[config.mk]
export PLATFORM = ihp-sg13g2
export DESIGN_NAME = vending_sequencer_flat
export DESIGN_NICKNAME = d
export VERILOG_FILES = /design/src/rtl/vending_sequencer_if.sv /design/src/rtl/vending_sequencer.sv /design/src/flat_wrapper.sv
export SDC_FILE = /design/constraint.sdc
export NUM_CORES = 1
export LEC_CHECK = 0
export ABC_AREA = 1
export BUFFER_PORTS_ARGS = -buffer_cell sg13g2_buf_4
export CORE_MARGIN = 20
export CORE_UTILIZATION = 58
export DETAILED_ROUTE_END_ITERATION = 6
export GPL_ROUTABILITY_DRIVEN = 0
export PLACE_DENSITY = 0.8
export SETUP_SLACK_MARGIN = 0.05
export SLEW_MARGIN = 10
export SYNTH_ARGS = -nofsm -noshare
export SYNTH_HDL_FRONTEND = slang
export SYNTH_SLANG_ARGS = --single-unit
[constraint.sdc]
create_clock -name clk -period 8.43 [get_ports clk]
set_input_delay 1.686 -clock clk [delete_from_list [all_inputs] [get_ports clk]]
set_output_delay 1.686 -clock clk [all_outputs]
set_load 0.02 [all_outputs]
[src/rtl/vending_sequencer_if.sv]
// User-side bundle of the vending sequencer: coin/select/return inputs
// plus the dispense, change, total, timer and state outputs.
interface vending_sequencer_if #(
  parameter int NUM_COINS  = 3,
  parameter int NUM_ITEMS  = 4,
  parameter int TOTAL_BITS = 31
);
  logic [NUM_COINS-1:0]  i_input_coin;
  logic [NUM_ITEMS-1:0]  i_select_item;
  logic                  i_trigger_return;
  logic [NUM_ITEMS-1:0]  o_available_item;
  logic [NUM_ITEMS-1:0]  o_output_item;
  logic [NUM_COINS-1:0]  o_return_coin;
  logic [TOTAL_BITS-1:0] o_total;
  logic [31:0]           o_wait_time;
  logic [1:0]            o_state;

  // Driver of the user inputs (environment / front panel)
  modport master (
    output i_input_coin, i_select_item, i_trigger_return,
    input  o_available_item, o_output_item, o_return_coin,
           o_total, o_wait_time, o_state
  );

  // The sequencer itself
  modport slave (
    input  i_input_coin, i_select_item, i_trigger_return,
    output o_available_item, o_output_item, o_return_coin,
           o_total, o_wait_time, o_state
  );
endinterface

[src/rtl/vending_sequencer.sv]
// Vending machine control FSM: accumulates coins into a running total,
// gates item availability, sequences a one-cycle dispense, runs the
// inactivity timeout and pays change back largest coin first.
module vending_sequencer #(
  parameter int NUM_COINS    = 3,
  parameter int NUM_ITEMS    = 4,
  parameter int TOTAL_BITS   = 31,
  parameter int WAIT_TIME    = 100,
  parameter int COIN_VAL0    = 100,
  parameter int COIN_VAL1    = 500,
  parameter int COIN_VAL2    = 1000,
  parameter int ITEM_PRICE0  = 400,
  parameter int ITEM_PRICE1  = 500,
  parameter int ITEM_PRICE2  = 1000,
  parameter int ITEM_PRICE3  = 2000,
  parameter int MAX_TOTAL    = 5000
) (
  input logic                clk,
  input logic                reset,
  vending_sequencer_if.slave bus
);

  typedef enum logic [1:0] {
    IDLE     = 2'd0,
    COLLECT  = 2'd1,
    DISPENSE = 2'd2,
    RETURN   = 2'd3
  } state_t;

  typedef logic [TOTAL_BITS-1:0] total_t;

  // Coin value lookup; denominations are ascending by index.
  function automatic total_t coin_val(input int k);
    case (k)
      0:       coin_val = total_t'(COIN_VAL0);
      1:       coin_val = total_t'(COIN_VAL1);
      2:       coin_val = total_t'(COIN_VAL2);
      default: coin_val = '0;
    endcase
  endfunction

  function automatic total_t item_price(input int i);
    case (i)
      0:       item_price = total_t'(ITEM_PRICE0);
      1:       item_price = total_t'(ITEM_PRICE1);
      2:       item_price = total_t'(ITEM_PRICE2);
      3:       item_price = total_t'(ITEM_PRICE3);
      default: item_price = '0;
    endcase
  endfunction

  // Accept a coin only if the new total stays within the ceiling; the
  // sum is formed one bit wider so it can never wrap.
  function automatic logic coin_fits(input total_t total, input total_t val);
    logic [TOTAL_BITS:0] sum;
    sum = {1'b0, total} + {1'b0, val};
    coin_fits = (sum <= (TOTAL_BITS+1)'(MAX_TOTAL));
  endfunction

  state_t                state_q, state_d;
  total_t                total_q, total_d;
  logic [31:0]           wait_q, wait_d;
  logic [NUM_ITEMS-1:0]  item_q, item_d;
  logic [NUM_COINS-1:0]  ret_q, ret_d;

  logic                  coin_valid;
  logic                  sel_valid;
  logic                  sel_hit;
  total_t                coin_value;
  total_t                sel_price;
  logic [NUM_ITEMS-1:0]  avail;
  logic [NUM_COINS-1:0]  change_coin;
  total_t                change_value;

  // Decode inputs, availability and the greedy change coin.
  always_comb begin
    coin_valid   = $onehot(bus.i_input_coin);
    sel_valid    = $onehot(bus.i_select_item);
    coin_value   = '0;
    sel_price    = '0;
    avail        = '0;
    change_coin  = '0;
    change_value = '0;
    for (int k = 0; k < NUM_COINS; k++) begin
      if (bus.i_input_coin[k]) coin_value = coin_val(k);
      // Ascending denominations: the last fitting coin is the largest.
      if (coin_val(k) <= total_q) begin
        change_coin  = '0;
        change_coin[k] = 1'b1;
        change_value = coin_val(k);
      end
    end
    for (int i = 0; i < NUM_ITEMS; i++) begin
      avail[i] = (state_q == COLLECT) && (total_q >= item_price(i));
      if (bus.i_select_item[i]) sel_price = item_price(i);
    end
    sel_hit = sel_valid && ((bus.i_select_item & avail) != '0);
  end

  // Next-state and output logic; priority in COLLECT is return > select > coin.
  always_comb begin
    state_d = state_q;
    total_d = total_q;
    wait_d  = wait_q;
    item_d  = '0;
    ret_d   = '0;
    case (state_q)
      IDLE: begin
        if (coin_valid) begin
          total_d = total_q + coin_value;
          wait_d  = 32'(WAIT_TIME);
          state_d = COLLECT;
        end
      end
      COLLECT: begin
        if (bus.i_trigger_return) begin
          state_d = RETURN;
        end else if (sel_hit) begin
          item_d  = bus.i_select_item;
          total_d = total_q - sel_price;
          wait_d  = 32'(WAIT_TIME);
          state_d = DISPENSE;
        end else if (coin_valid) begin
          if (coin_fits(total_q, coin_value)) total_d = total_q + coin_value;
          wait_d = 32'(WAIT_TIME);
        end else begin
          wait_d = wait_q - 32'd1;
          if (wait_q == 32'd1) state_d = RETURN;
        end
      end
      DISPENSE: begin
        state_d = (total_q != '0) ? COLLECT : IDLE;
      end
      RETURN: begin
        if (total_q != '0) begin
          ret_d   = change_coin;
          total_d = total_q - change_value;
        end else begin
          wait_d  = 32'(WAIT_TIME);
          state_d = IDLE;
        end
      end
      default: state_d = IDLE;
    endcase
  end

  // State and output registers; reset discards any pending change.
  always_ff @(posedge clk) begin
    if (reset) begin
      state_q <= IDLE;
      total_q <= '0;
      wait_q  <= 32'(WAIT_TIME);
      item_q  <= '0;
      ret_q   <= '0;
    end else begin
      state_q <= state_d;
      total_q <= total_d;
      wait_q  <= wait_d;
      item_q  <= item_d;
      ret_q   <= ret_d;
    end
  end

  assign bus.o_available_item = avail;
  assign bus.o_output_item    = item_q;
  assign bus.o_return_coin    = ret_q;
  assign bus.o_total          = total_q;
  assign bus.o_wait_time      = wait_q;
  assign bus.o_state          = state_q;

endmodule

[src/flat_wrapper.sv]
// flat-port wrapper written by rule: the top's interface ports become plain ports
module vending_sequencer_flat 
#(
  parameter int NUM_COINS    = 3,
  parameter int NUM_ITEMS    = 4,
  parameter int TOTAL_BITS   = 31,
  parameter int WAIT_TIME    = 100,
  parameter int COIN_VAL0    = 100,
  parameter int COIN_VAL1    = 500,
  parameter int COIN_VAL2    = 1000,
  parameter int ITEM_PRICE0  = 400,
  parameter int ITEM_PRICE1  = 500,
  parameter int ITEM_PRICE2  = 1000,
  parameter int ITEM_PRICE3  = 2000,
  parameter int MAX_TOTAL    = 5000
)
  (clk, reset, bus_i_input_coin, bus_i_select_item, bus_i_trigger_return, bus_o_available_item, bus_o_output_item, bus_o_return_coin, bus_o_total, bus_o_wait_time, bus_o_state);
  vending_sequencer_if #(.NUM_COINS(NUM_COINS), .NUM_ITEMS(NUM_ITEMS), .TOTAL_BITS(TOTAL_BITS)) bus_i ();
  input logic clk;
  input logic reset;
  input wire logic [$bits(bus_i.i_input_coin)-1:0] bus_i_input_coin;
  input wire logic [$bits(bus_i.i_select_item)-1:0] bus_i_select_item;
  input wire logic [$bits(bus_i.i_trigger_return)-1:0] bus_i_trigger_return;
  output wire logic [$bits(bus_i.o_available_item)-1:0] bus_o_available_item;
  output wire logic [$bits(bus_i.o_output_item)-1:0] bus_o_output_item;
  output wire logic [$bits(bus_i.o_return_coin)-1:0] bus_o_return_coin;
  output wire logic [$bits(bus_i.o_total)-1:0] bus_o_total;
  output wire logic [$bits(bus_i.o_wait_time)-1:0] bus_o_wait_time;
  output wire logic [$bits(bus_i.o_state)-1:0] bus_o_state;
  assign bus_i.i_input_coin = bus_i_input_coin;
  assign bus_i.i_select_item = bus_i_select_item;
  assign bus_i.i_trigger_return = bus_i_trigger_return;
  assign bus_o_available_item = bus_i.o_available_item;
  assign bus_o_output_item = bus_i.o_output_item;
  assign bus_o_return_coin = bus_i.o_return_coin;
  assign bus_o_total = bus_i.o_total;
  assign bus_o_wait_time = bus_i.o_wait_time;
  assign bus_o_state = bus_i.o_state;
  vending_sequencer #(.NUM_COINS(NUM_COINS), .NUM_ITEMS(NUM_ITEMS), .TOTAL_BITS(TOTAL_BITS), .WAIT_TIME(WAIT_TIME), .COIN_VAL0(COIN_VAL0), .COIN_VAL1(COIN_VAL1), .COIN_VAL2(COIN_VAL2), .ITEM_PRICE0(ITEM_PRICE0), .ITEM_PRICE1(ITEM_PRICE1), .ITEM_PRICE2(ITEM_PRICE2), .ITEM_PRICE3(ITEM_PRICE3), .MAX_TOTAL(MAX_TOTAL)) u_core (.clk(clk), .reset(reset), .bus(bus_i));
endmodule
# Word-level counts from Yosys, hierarchy flattened
# Cells that the tools add are included.
totals:
  reg_bits: 72
  in_bits: 10
  output_inout_bits: 76
  elab_cells: 94
classes:
  n_addsub: 10
  order_cmp: 8
  eq_ne: 14
  mux: 34
  bitwise_logic: 5
  reduce_logical: 16
ops:
  columns: ["op", "n"]
  rows:
  - ["31-bit two-way mux", 6]
  - ["32-bit two-way mux", 5]
  - ["32-bit one-hot mux with 3 select lines", 1]
  - ["31-bit one-hot mux with 3 select lines", 1]
  - ["31-bit by 9-bit >= comparator with 1-bit output (second input constant)", 2]
  - ["9-bit two-way mux", 4]
  - ["31-bit by 10-bit adder with 32-bit output", 1]
  - ["32-bit by 1-bit == test with 1-bit output (second input constant)", 1]
  - ["32-bit by 13-bit <= comparator with 1-bit output (second input constant)", 1]
  - ["32-bit by 1-bit subtractor with 32-bit output (second input constant)", 1]
  - ["31-bit by 10-bit adder with 31-bit output", 1]
  - ["31-bit by 10-bit >= comparator with 1-bit output (second input constant)", 1]
  - ["31-bit by 11-bit >= comparator with 1-bit output (second input constant)", 1]
  - ["10-bit by 31-bit <= comparator with 1-bit output (first input constant)", 1]
  - ["7-bit by 31-bit <= comparator with 1-bit output (first input constant)", 1]
  - ["9-bit by 31-bit <= comparator with 1-bit output (first input constant)", 1]
  - ["31-bit nonzero test", 1]
  - ["31-bit by 10-bit subtractor with 31-bit output", 1]
  - ["31-bit by 11-bit subtractor with 31-bit output", 1]
  - ["10-bit two-way mux", 3]
  - ["2-bit two-way mux", 7]
  - ["7-bit two-way mux", 2]
  - ["11-bit two-way mux", 1]
  - ["2-bit one-hot mux with 4 select lines", 1]
  - ["25 further kinds", 41]

# Logic depth before layout (Yosys ltp)
# Gate-level depths: netlist (run 1).
depth:
  ltp_word: 10
  depth_mapped: 29
  depth_no_buf: 27

# Worst setup path after synthesis (run 1)
# No wires, ideal clock.
synth_path:
  path_kind: "input port to flip-flop"
  startpoint: "input port bus_i_input_coin[2]"
  endpoint: "register u_core.total_q[25] (netlist: u_core.bus.o_total[25])"
  setup_time_ns: 0.119
  arrival_time_ns: 3.837
  required_ns: 8.311
  slack_ns: 4.474
  stages: 23
  path_buffers: 4
  cell_sequence: "buf_8 nor2_2 nand2_2 xnor2_1 nand2_2 nand2_2 nand3_1 nand3_1 buf_2 nand4_1 nor3_2 nand4_1 nor3_2 xnor2_1 nand2_2 nor2_2 nand2_2 nand2_2 nand2_2 buf_8 buf_16 nand2_1 nor2b_2"
synth_via:
  elab_chain_cells: 7
  elab_cells_between_ends: 16
  classes_between: "3 x add/sub; 1 x order compare; 4 x eq/ne; 7 x mux; 1 x reduce/logical"
synth_rtl:
  columns: ["element", "line", "source"]
  rows:
  - ["start, declared", "flat_wrapper.sv:21", "input wire logic [$bits(bus_i.i_input_coin)-1:0] bus_i_input_coin;"]
  - ["branches (longest 7 deep; another with 31-bit by 10-bit adder with 32-bit output)", null, null]
  - ["end signal, assigned", "vending_sequencer.sv:157", "total_q <= total_d;"]
  - ["end, declared", "vending_sequencer.sv:61", "total_t total_q, total_d;"]
# Parallel ways; which one is timed is not known. The select of a mux whose other input is x is not followed.
# A chain may end at the register's enable or synchronous reset.

# Final worst setup path (run 1)
layout_path:
  startpoint: "input port bus_i_input_coin[2]"
  endpoint: "register u_core.total_q[3] (netlist: u_core.bus.o_total[3])"
# The elaborated chain is that of the path after synthesis.

==> impl_metrics.env, run 1 <==
export IMPL_worstPathCellList="buf_4 > nor2_2 > nand2_2 > xnor2_1 > nand2_2 > nand2_2 > nand3_1 > nand3_1 > nand4_1 > nor3_2 > nand4_1 > nor3_2 > xnor2_1 > nand2_2 > nor2_2 > nand2_2 > nand2_2 > buf_1 > buf_1 > nand3_1 > nand2_1 > nor2b_1"
export IMPL_worstReg2RegStart="u_core.bus.o_total[15]$_SDFFE_PP0P_"
export IMPL_fin_crit_sh_pct=51.3
export IMPL_cap_violations=0
export IMPL_slowest_delay_ps=290
export IMPL_powerDensity_nw_per_um2=114
export IMPL_min_path_type="reg -> reg"
export IMPL_io_buffers=83
export IMPL_grt_pass1_vias=6663
export IMPL_ios=86
export IMPL_cts_resized=0
export IMPL_end_kind="flop"
export IMPL_clkSinkCount=70
export IMPL_syn_area_um2=11500
export IMPL_drc=0
export IMPL_cts_inserted_buffers=17
export IMPL_hold_viol_final=0
export IMPL_core_area_um2=19100
export IMPL_grt_pass1_wl_mm=43.0
export IMPL_drv_fanout=1
export IMPL_diodes=0
export IMPL_rows=36
export IMPL_path_class="in -> reg"
export IMPL_tns_ps=0
export IMPL_wl_per_cell_um=23.0
export IMPL_track_usage_pct=11.1
export IMPL_synth_top_area_share_pct=29.8
export IMPL_viasPerCell=5.97
export IMPL_h_tree_depth=4
export IMPL_via_count=6975
export IMPL_drv_slew=0
export IMPL_layout_commonest_cell="nand2_1"
export IMPL_n_tap_cell=0
export IMPL_ys_ff_latch=70
export IMPL_cts_setup_buffers=0
export IMPL_rsz0062_at_grt="no"
export IMPL_worst_setup_path_start_kind="input port"
export IMPL_ys_warn_count=1
export IMPL_hold_path_depth=2
export IMPL_total_power_mw=1.56
export IMPL_required_ps=8610
export IMPL_synth_area_top_cells="dfrbpq_1 30%, nand2_1 13%, nor2_1 7.4%"
export IMPL_grt_antenna_before_repair=0
export IMPL_grt_max_degree=17
export IMPL_overflow=0
export IMPL_critPathSlowestCell="nand4_1"
export IMPL_initial_utilization_pct=60.2
export IMPL_status="complete, but fails checks"
export IMPL_dp_hpwl_mm=21.5
export IMPL_final_cell_mix="214 x nand2_1, 120 x inv_1, 118 x nor2_1"
export IMPL_first_iter_violations=468
export IMPL_worstPathMaxFanout=8
export IMPL_holdPathEnd="u_core.bus.o_wait_time[3]$_SDFFE_PP0P_"
export IMPL_ant_nets=0
export IMPL_leakagePower_nw=408
export IMPL_dieWidth_um=181
export IMPL_synth_ff_type="dfrbpq_1"
export IMPL_synth_cell_types=36
export IMPL_wl_mm=26.9
export IMPL_die_height_um=181
export IMPL_reg2reg_depth=23
export IMPL_cp_top_family="simple AND/OR/NAND/NOR gates"
export IMPL_path_common_cell="nand2_2"
export IMPL_clock_skew_ps=5.62
export IMPL_cp_buffers_inverters=3
export IMPL_syn_to_final_growth_pct=19.3
export IMPL_nets=1171
export IMPL_relSlewSlack_pct=78.8
export IMPL_clkSlewWorstSetupHoldPaths_ps=30
export IMPL_insertion_delay_ps=290
export IMPL_cts_tree="done"
export IMPL_final_setup_viol_count=0
export IMPL_first_pass_iters=4
export IMPL_cts_root_buf="buf_8"
export IMPL_rr_endpoint="u_core.bus.o_total[24]$_SDFFE_PP0P_"
export IMPL_yosysSeqAreaShare_pct=29.8
export IMPL_cts_hold_buffers=0
export IMPL_die_area_um2=32700
export IMPL_synth_cells=999
export IMPL_yosys_area_top_type="dfrbpq_1"
export IMPL_worst_slew_pin_slew_ps=533
export IMPL_syn_avg_cell_area_um2=11.5
export IMPL_drive_above_1_share_pct=13.5
export IMPL_violations="fanout limit"
export IMPL_period_needed_ps=4320
export IMPL_fmax_mhz=231
export IMPL_hold_start="u_core.bus.o_wait_time[3]$_SDFFE_PP0P_"
export IMPL_arrival_ps=4500
export IMPL_irDropWorstVdd_mv=5.01
export IMPL_regToRegSetupSlack_ps=4820
export IMPL_clockBufferDepth=2
through the flow:
step	utilization [%]	std cells	cell area (um^2)	setup slack [ps]	hold slack (ps)
final	71.8	1169	13700	4110	329
after global routing	71.8	1169	13700	3860	347
after CTS	71.8	1169	13700	4180	325
after detailed placement	67.6	1142	12900	3890	318
after global placement	67.6	1142	12900	4000	314
after floorplan	-	1069	12000	4470	355
report_power, final:
group | total [mW] | switching, mW | internal [mW]
logic | 0.605 | 0.378 | 0.227
registers | 0.542 | 0.0408 | 0.501
clock network | 0.415 | 0.128 | 0.287
per-layer routing:
metal | GRT usage, % | vias to the layer above | wire (um)
Metal4 | 0.369 | 5 | 1840
Metal3 | 17.1 | 341 | 11700
Metal2 | 28.5 | 3105 | 13300
Metal5 | 0 | - | 38
Metal1 | - | 3524 | -
registers in the layout, indices dropped and copies added, names as in the netlist:
signal                    cells
u_core.bus.o_output_item      4
u_core.bus.o_return_coin      3
u_core.bus.o_state            2
u_core.bus.o_total           29
u_core.bus.o_wait_time       32
synthesized netlist by cell type, types with 5 or more instances:
| cell type | number |
|---|---|
| nor2_2 | 10 |
| xnor2_1 | 40 |
| nor3_1 | 37 |
| inv_2 | 8 |
| nor4_1 | 10 |
| nor3_2 | 5 |
| nor2_1 | 118 |
| nand3_1 | 77 |
| buf_8 | 6 |
| nor2b_2 | 8 |
| o21ai_1 | 44 |
| nand3b_1 | 7 |
| a21oi_1 | 70 |
| buf_2 | 11 |
| buf_4 | 9 |
| nor2b_1 | 36 |
| dfrbpq_1 | 70 |
| nand2_2 | 25 |
| nand2b_1 | 15 |
| a221oi_1 | 9 |
| a22oi_1 | 10 |
| nand4_1 | 8 |
| xor2_1 | 7 |
| buf_1 | 20 |
| nand2_1 | 214 |
| inv_1 | 110 |
worst max-delay path by stage:
stage	cells past startpoint	from	slack [ps]	to
after global routing	22	bus_i_input_coin[2]	3860	u_core.bus.o_total[3]$_SDFFE_PP0P_
after CTS	22	bus_i_input_coin[2]	4180	u_core.bus.o_total[3]$_SDFFE_PP0P_
after floorplan	23	bus_i_input_coin[2]	4470	u_core.bus.o_total[25]$_SDFFE_PP0P_
after global placement	21	bus_i_input_coin[2]	4000	u_core.bus.o_total[23]$_SDFFE_PP0P_
after detailed placement	22	bus_i_input_coin[2]	3890	u_core.bus.o_total[3]$_SDFFE_PP0P_
final	22	bus_i_input_coin[2]	4110	u_core.bus.o_total[3]$_SDFFE_PP0P_
area by class of cell:
| cell class | instances | area [um^2] |
|---|---|---|
| tie | 72 | 523 |
| multi-input combinational | 761 | 6850 |
| sequential | 70 | 3430 |
| inverter | 119 | 668 |
| clock inverter | 10 | 54.4 |
| timing repair buffer | 120 | 1470 |
| clock buffer | 17 | 749 |
| fill | 1022 | 5390 |
tightest hold or removal path, delay by kind of cell (launching register included):
kind               cells  cell delay (ps)
AOI/OAI and AO/OA      2              110
DFF                    1              190
cells by family after synthesis:
family | count (synthesis) | share of synthesized area [%]
and+or+nand+nor | 579 | 42.2
buffers and inverters | 166 | 10.7
AOI/OAI and AO/OA | 135 | 11.3
DFF | 70 | 29.8
xor gates and xnor gates | 47 | 5.92
other | 2 | 0.126
No activity file was read; power rests on OpenSTA's default activity.
==> run 2: changes to the inputs <==
Settings changed: ABC_AREA 1 to 0.
Clock period 8.43 ns to 4.1 ns, I/O delays scaled along.
==> run 2 against run 1 <==
Effect of this change:
- the flow still finishes with violations (fanout limit)
- clock skew is 1.1 ps lower
- worst setup slack got worse by 3100 ps
- via count is 3.2% higher
- largest cell class unchanged
- largest power group unchanged
==> impl_metrics.env, run 2 <==
export IMPL_largest_reg_flops=32
export IMPL_synth_area_mux_share_pct=0.784
export IMPL_syn_avg_cell_area_um2=12.5
export IMPL_final_setup_viol_count=0
export IMPL_fmax_mhz=319
export IMPL_syn_to_final_growth_pct=19.3
export IMPL_synth_compound_area_share_pct=20.0
export IMPL_setup_slack_ps=968
export IMPL_tns_ps=0
export IMPL_seqPwrFrac_pct=25.3
export IMPL_cts_setup_buffers=0
export IMPL_critPathSlowestCell="nor4_1"
export IMPL_nets=1082
export IMPL_yosys_area_top_type="dfrbpq_1"
export IMPL_cts_resized=0
export IMPL_insertion_delay_ps=290
export IMPL_rsz0062_at_grt="no"
export IMPL_overflow=0
export IMPL_synth_top_area_share_pct=29.6
export IMPL_placed_area_um2=13000
export IMPL_irDropWorstVdd_mv=17.5
export IMPL_ys_warn_count=1
export IMPL_dieWidth_um=181
export IMPL_dp_hpwl_mm=22.1
export IMPL_slowest_delay_ps=420
export IMPL_final_cell_mix="101 x nor2_1, 83 x buf_4, 81 x o21ai_1"
export IMPL_diodes=0
export IMPL_period_needed_ps=3130
export IMPL_ios=86
export IMPL_first_pass_iters=4
export IMPL_drv_slew=0
export IMPL_min_path_type="reg -> reg"
export IMPL_ys_ff_latch=70
export IMPL_clkSinkCount=70
export IMPL_cts_tree="done"
export IMPL_p_int_mw=2.48
export IMPL_drive_above_1_share_pct=10.4
export IMPL_first_iter_violations=514
export IMPL_fin_crit_sh_pct=76.4
export IMPL_arrival_ps=3290
export IMPL_layout_commonest_cell="nor2_1"
export IMPL_finalInstanceArea_um2=13800
export IMPL_rows=36
export IMPL_initial_utilization_pct=60.4
export IMPL_io_buffers=83
export IMPL_cp_buffers_inverters=4
export IMPL_n_tap_cell=0
export IMPL_drc=0
export IMPL_swShare_pct=44.4
export IMPL_synth_ff_type="dfrbpq_1"
export IMPL_fin_hold_ws_ps=315
export IMPL_core_area_um2=19100
export IMPL_drv_fanout=1
export IMPL_grt_pass1_wl_mm=44.8
export IMPL_worst_setup_path_start_kind="input port"
export IMPL_die_height_um=181
export IMPL_ant_nets=0
export IMPL_grt_pass1_vias=6876
export IMPL_grt_max_degree=17
export IMPL_wl_mm=28.4
export IMPL_synth_simple_gate_area_share_pct=35.5
export IMPL_worstPathCellList="buf_4 > buf_1 > nor2_1 > a21oi_1 > nor4_1 > nor3_1 > xnor2_1 > nor3_1 > a21o_1 > nand2_1 > buf_2 > buf_1 > and4_1 > nor4_1"
export IMPL_die_area_um2=32800
export IMPL_leakagePower_nw=404
export IMPL_syn_area_um2=11600
export IMPL_synth_most_common_cell="nor2_1"
export IMPL_powerDensity_nw_per_um2=323
export IMPL_p_comb_share_pct=55.7
export IMPL_cp_top_family="simple AND/OR/NAND/NOR gates"
export IMPL_yosys_area_share_xor_xnor_pct=5.15
export IMPL_cts_inserted_buffers=17
export IMPL_power_switching_mw=1.98
export IMPL_cts_hold_buffers=0
export IMPL_worst_slew_pin_slew_ps=576
export IMPL_wl_per_cell_um=26.3
export IMPL_worstPathMaxFanout=8
export IMPL_viasPerCell=6.67
export IMPL_hold_viol_final=0
export IMPL_track_usage_pct=11.5
export IMPL_yosysSeqAreaShare_pct=29.6
export IMPL_h_tree_depth=4
export IMPL_synth_cells=925
export IMPL_fin_util_pct=72.1
export IMPL_grt_antenna_before_repair=0
export IMPL_clock_skew_ps=4.52
export IMPL_synth_top_cells_by_count="101 x nor2_1, 81 x buf_1, 81 x o21ai_1"
export IMPL_cap_violations=0
export IMPL_p_clk_share_pct=19.0
export IMPL_synth_cell_types=36
export IMPL_required_ps=4260
export IMPL_end_kind="flop"
export IMPL_path_class="in -> reg"
export IMPL_status="complete, but fails checks"
export IMPL_via_count=7200
export IMPL_violations="fanout limit"
export IMPL_cts_root_buf="buf_8"
export IMPL_clockBufferDepth=2
export IMPL_dp_slack_ps=782
export IMPL_clkSlewWorstSetupHoldPaths_ps=30
export IMPL_synth_area_top_cells="dfrbpq_1 30%, o21ai_1 6.4%, nor2_1 6.3%"
export IMPL_relSlewSlack_pct=77.0
export IMPL_synth_comb_area_leader="simple AND/OR/NAND/NOR gates"
-- run 2: changes by cell type after synthesis, sizes merged, moves of 25 or more --
cell,change
nand2,-160
and2,+29
nand3,-37
inv,-88
nor2,-25
nor4,+27
nor2b,-29
o21ai,+37
buf,+55
-- run 2: routing by layer --
layer	vias up	wire, um	GRT usage [%]
Metal1	3528	-	-
Metal2	3211	13000	28.4
Metal3	442	12900	18.5
Metal4	19	2310	0.436
Metal5	-	145	0
-- run 2: final timing paths --
check	from	to	slack, ps	depth (start not counted)
max	bus_i_input_coin[1]	u_core.bus.o_total[14]$_SDFFE_PP0P_	970	14
min reg2reg	u_core.bus.o_wait_time[15]$_SDFFE_PP0P_	u_core.bus.o_wait_time[15]$_SDFFE_PP0P_	310	2
min	u_core.bus.o_wait_time[15]$_SDFFE_PP0P_	u_core.bus.o_wait_time[15]$_SDFFE_PP0P_	310	2
max reg2reg	u_core.bus.o_total[27]$_SDFFE_PP0P_	u_core.bus.o_total[14]$_SDFFE_PP0P_	980	12
-- run 2: kinds of logic after synthesis --
kind of cell    Yosys count
simple gates            449
compound gates          225
buf+inv                 133
flops                    70
other cells               2
xor+xnor                 41
mux                       5
-- run 2: layout make-up --
type	instances	area, um^2
flip-flops and latches	70	3430
clock inverters	10	54.4
repair buffers	160	1770
multi-input cells	720	7110
tie cells	72	523
fillers	996	5340
clock buffers	17	749
inverters	31	169
-- run 2: power by group through the flow --
stage / Combinational, mW / Clock [mW] / Sequential [mW]
3_3_place_gp: 2.36 / 0 / 1.13
6_report: 2.48 / 0.846 / 1.13
5_1_grt: 2.68 / 0.888 / 1.14
4_1_cts: 2.40 / 0.859 / 1.13
3_5_place_dp: 2.37 / 0 / 1.14
2_1_floorplan: 1.74 / 0 / 1.15
-- run 2: stage by stage --
stage | power (mW) | instances
floorplan | 2.89 | 995
global placement | 3.50 | 1053
detailed placement | 3.51 | 1053
CTS | 4.38 | 1080
global route | 4.71 | 1080
finish | 4.45 | 1080
-- run 2: worst reg2reg max path, delay by kind of cell, from the launching register on --
| kind | cells | stage delay [ps] |
|---|---|---|
| flops | 1 | 240 |
| buf+inv | 2 | 360 |
| compound gates | 1 | 190 |
| simple gates | 9 | 2210 |
==> run 3: changes to the inputs <==
Clock period 4.1 ns to 3 ns, I/O delays scaled along.
==> run 3 against run 2 <==
Effect of this change:
- the run still ends with fanout limit unresolved
- critical path depth shrank 2
- die area is the same
- clock skew up 0.95 ps
- utilization rose by 0.64 points
- critical endpoint is now u_core.bus.o_total[28]$_SDFFE_PP0P_
==> impl_metrics.env, run 3 (synthesized netlist as in run 2, its figures left out) <==
export IMPL_diodes=0
export IMPL_io_buffers=83
export IMPL_clkSlewWorstSetupHoldPaths_ps=30
export IMPL_rsz0062_at_grt="no"
export IMPL_period_needed_ps=2770
export IMPL_violations="fanout limit"
export IMPL_dp_hpwl_mm=22.8
export IMPL_post_place_cells=1065
export IMPL_worstPathMaxFanout=8
export IMPL_fin_hold_ws_ps=313
export IMPL_hold_viol_final=0
export IMPL_grt_max_degree=17
export IMPL_n_tap_cell=0
export IMPL_layout_commonest_cell="nor2_1"
export IMPL_ios=86
export IMPL_nets=1097
export IMPL_min_path_type="reg -> reg"
export IMPL_leakagePower_nw=409
export IMPL_die_area_um2=32800
export IMPL_ant_nets=0
export IMPL_path_class="reg -> reg"
export IMPL_clockBufferDepth=2
export IMPL_fmax_mhz=361
export IMPL_worst_setup_path_start_kind="flop"
export IMPL_cts_tree="done"
export IMPL_clkSinkCount=70
export IMPL_required_ps=3150
export IMPL_total_power_mw=6.22
export IMPL_track_usage_pct=11.8
export IMPL_drive_above_1_share_pct=10.7
export IMPL_first_pass_iters=5
export IMPL_grt_pass1_vias=6973
export IMPL_fill_cells=936
export IMPL_core_area_um2=19100
export IMPL_relSlewSlack_pct=82.7
export IMPL_cts_hold_buffers=0
export IMPL_syn_to_final_growth_pct=20.4
export IMPL_drv_slew=0
export IMPL_route_metal4_wl_mm=2.54
export IMPL_final_cell_mix="101 x nor2_1, 86 x buf_1, 84 x buf_4"
export IMPL_initial_utilization_pct=60.4
export IMPL_first_iter_violations=596
export IMPL_instances_no_fill=1095
export IMPL_cts_inserted_buffers=17
export IMPL_metal2Wirelength_mm=13.3
export IMPL_status="complete, but fails checks"
export IMPL_cts_resized=0
export IMPL_end_kind="flop"
export IMPL_drv_fanout=1
export IMPL_final_setup_viol_count=0
export IMPL_critPathSlowestCell="nor4_1"
export IMPL_wl_per_cell_um=26.6
export IMPL_cts_root_buf="buf_8"
export IMPL_tns_ps=0
export IMPL_route_metal3_wl_mm=13.2
export IMPL_arrival_ps=2920
export IMPL_worstPathCellList="nor3_2 > nand4_1 > nor4_1 > a22oi_1 > and3_1 > nor2_2 > buf_1 > buf_1 > nand4_1 > nor2b_1 > a21o_1 > a221oi_1"
export IMPL_dieWidth_um=181
export IMPL_slowest_delay_ps=340
export IMPL_irDropWorstVdd_mv=8.94
export IMPL_via_count=7465
export IMPL_wl_mm=29.2
export IMPL_clock_skew_ps=5.47
export IMPL_grt_antenna_before_repair=0
export IMPL_rows=36
export IMPL_die_height_um=181
export IMPL_largest_reg_flops=32
export IMPL_top_layer="Metal5"
export IMPL_viasPerCell=6.82
export IMPL_fin_crit_sh_pct=92.4
export IMPL_cts_setup_buffers=0
export IMPL_h_tree_depth=4
export IMPL_grt_pass1_wl_mm=46.0
export IMPL_powerDensity_nw_per_um2=447
export IMPL_cap_violations=0
export IMPL_worst_slew_pin_slew_ps=433
export IMPL_insertion_delay_ps=290
export IMPL_overflow=0
export IMPL_drc=0
run 3: stage by stage:
stage	instance area (um^2)	utilization [%]	setup slack, ps
after floorplan	12100	-	722
after global placement	13100	68.4	163
after detailed placement	13100	68.4	165
after CTS	13900	72.6	155
after global routing	13900	72.7	41.6
final	13900	72.7	229
run 3: worst max-delay path, delay by kind of cell (launching register included):
family,cells,cell delay [ps]
simple gates,7,1540
compound gates,3,420
buf+inv,2,400
flops,1,250
run 3: final cells by class:
class / instances / area, um^2 / share of cell area [%]
clock buffer: 17 / 749 / 5.38
clock inverter: 10 / 54.4 / 0.391
inverter: 31 / 169 / 1.21
multi-input combinational: 720 / 7110 / 51.1
sequential: 70 / 3430 / 24.6
tie: 72 / 523 / 3.75
timing repair buffer: 175 / 1890 / 13.6
run 3: where the power goes:
| group | switching [mW] | internal, mW | total (mW) |
|---|---|---|---|
| Clock | 0.370 | 0.807 | 1.18 |
| Sequential | 0.118 | 1.44 | 1.56 |
| Combinational | 2.28 | 1.20 | 3.49 |
run 3: worst paths after layout:
path	from	endpoint	slack (ps)	cells past startpoint
hold reg to reg	u_core.bus.o_wait_time[14]$_SDFFE_PP0P_	u_core.bus.o_wait_time[14]$_SDFFE_PP0P_	310	2
hold / removal	u_core.bus.o_wait_time[14]$_SDFFE_PP0P_	u_core.bus.o_wait_time[14]$_SDFFE_PP0P_	310	2
setup / recovery	u_core.bus.o_total[20]$_SDFFE_PP0P_	u_core.bus.o_total[28]$_SDFFE_PP0P_	230	12
setup reg to reg	u_core.bus.o_total[20]$_SDFFE_PP0P_	u_core.bus.o_total[28]$_SDFFE_PP0P_	230	12
run 3: per-layer routing:
metal	up-vias	global-route usage, %
Metal5	-	0
Metal4	20	0.531
Metal3	486	19.0
Metal2	3394	28.9
Metal1	3565	-
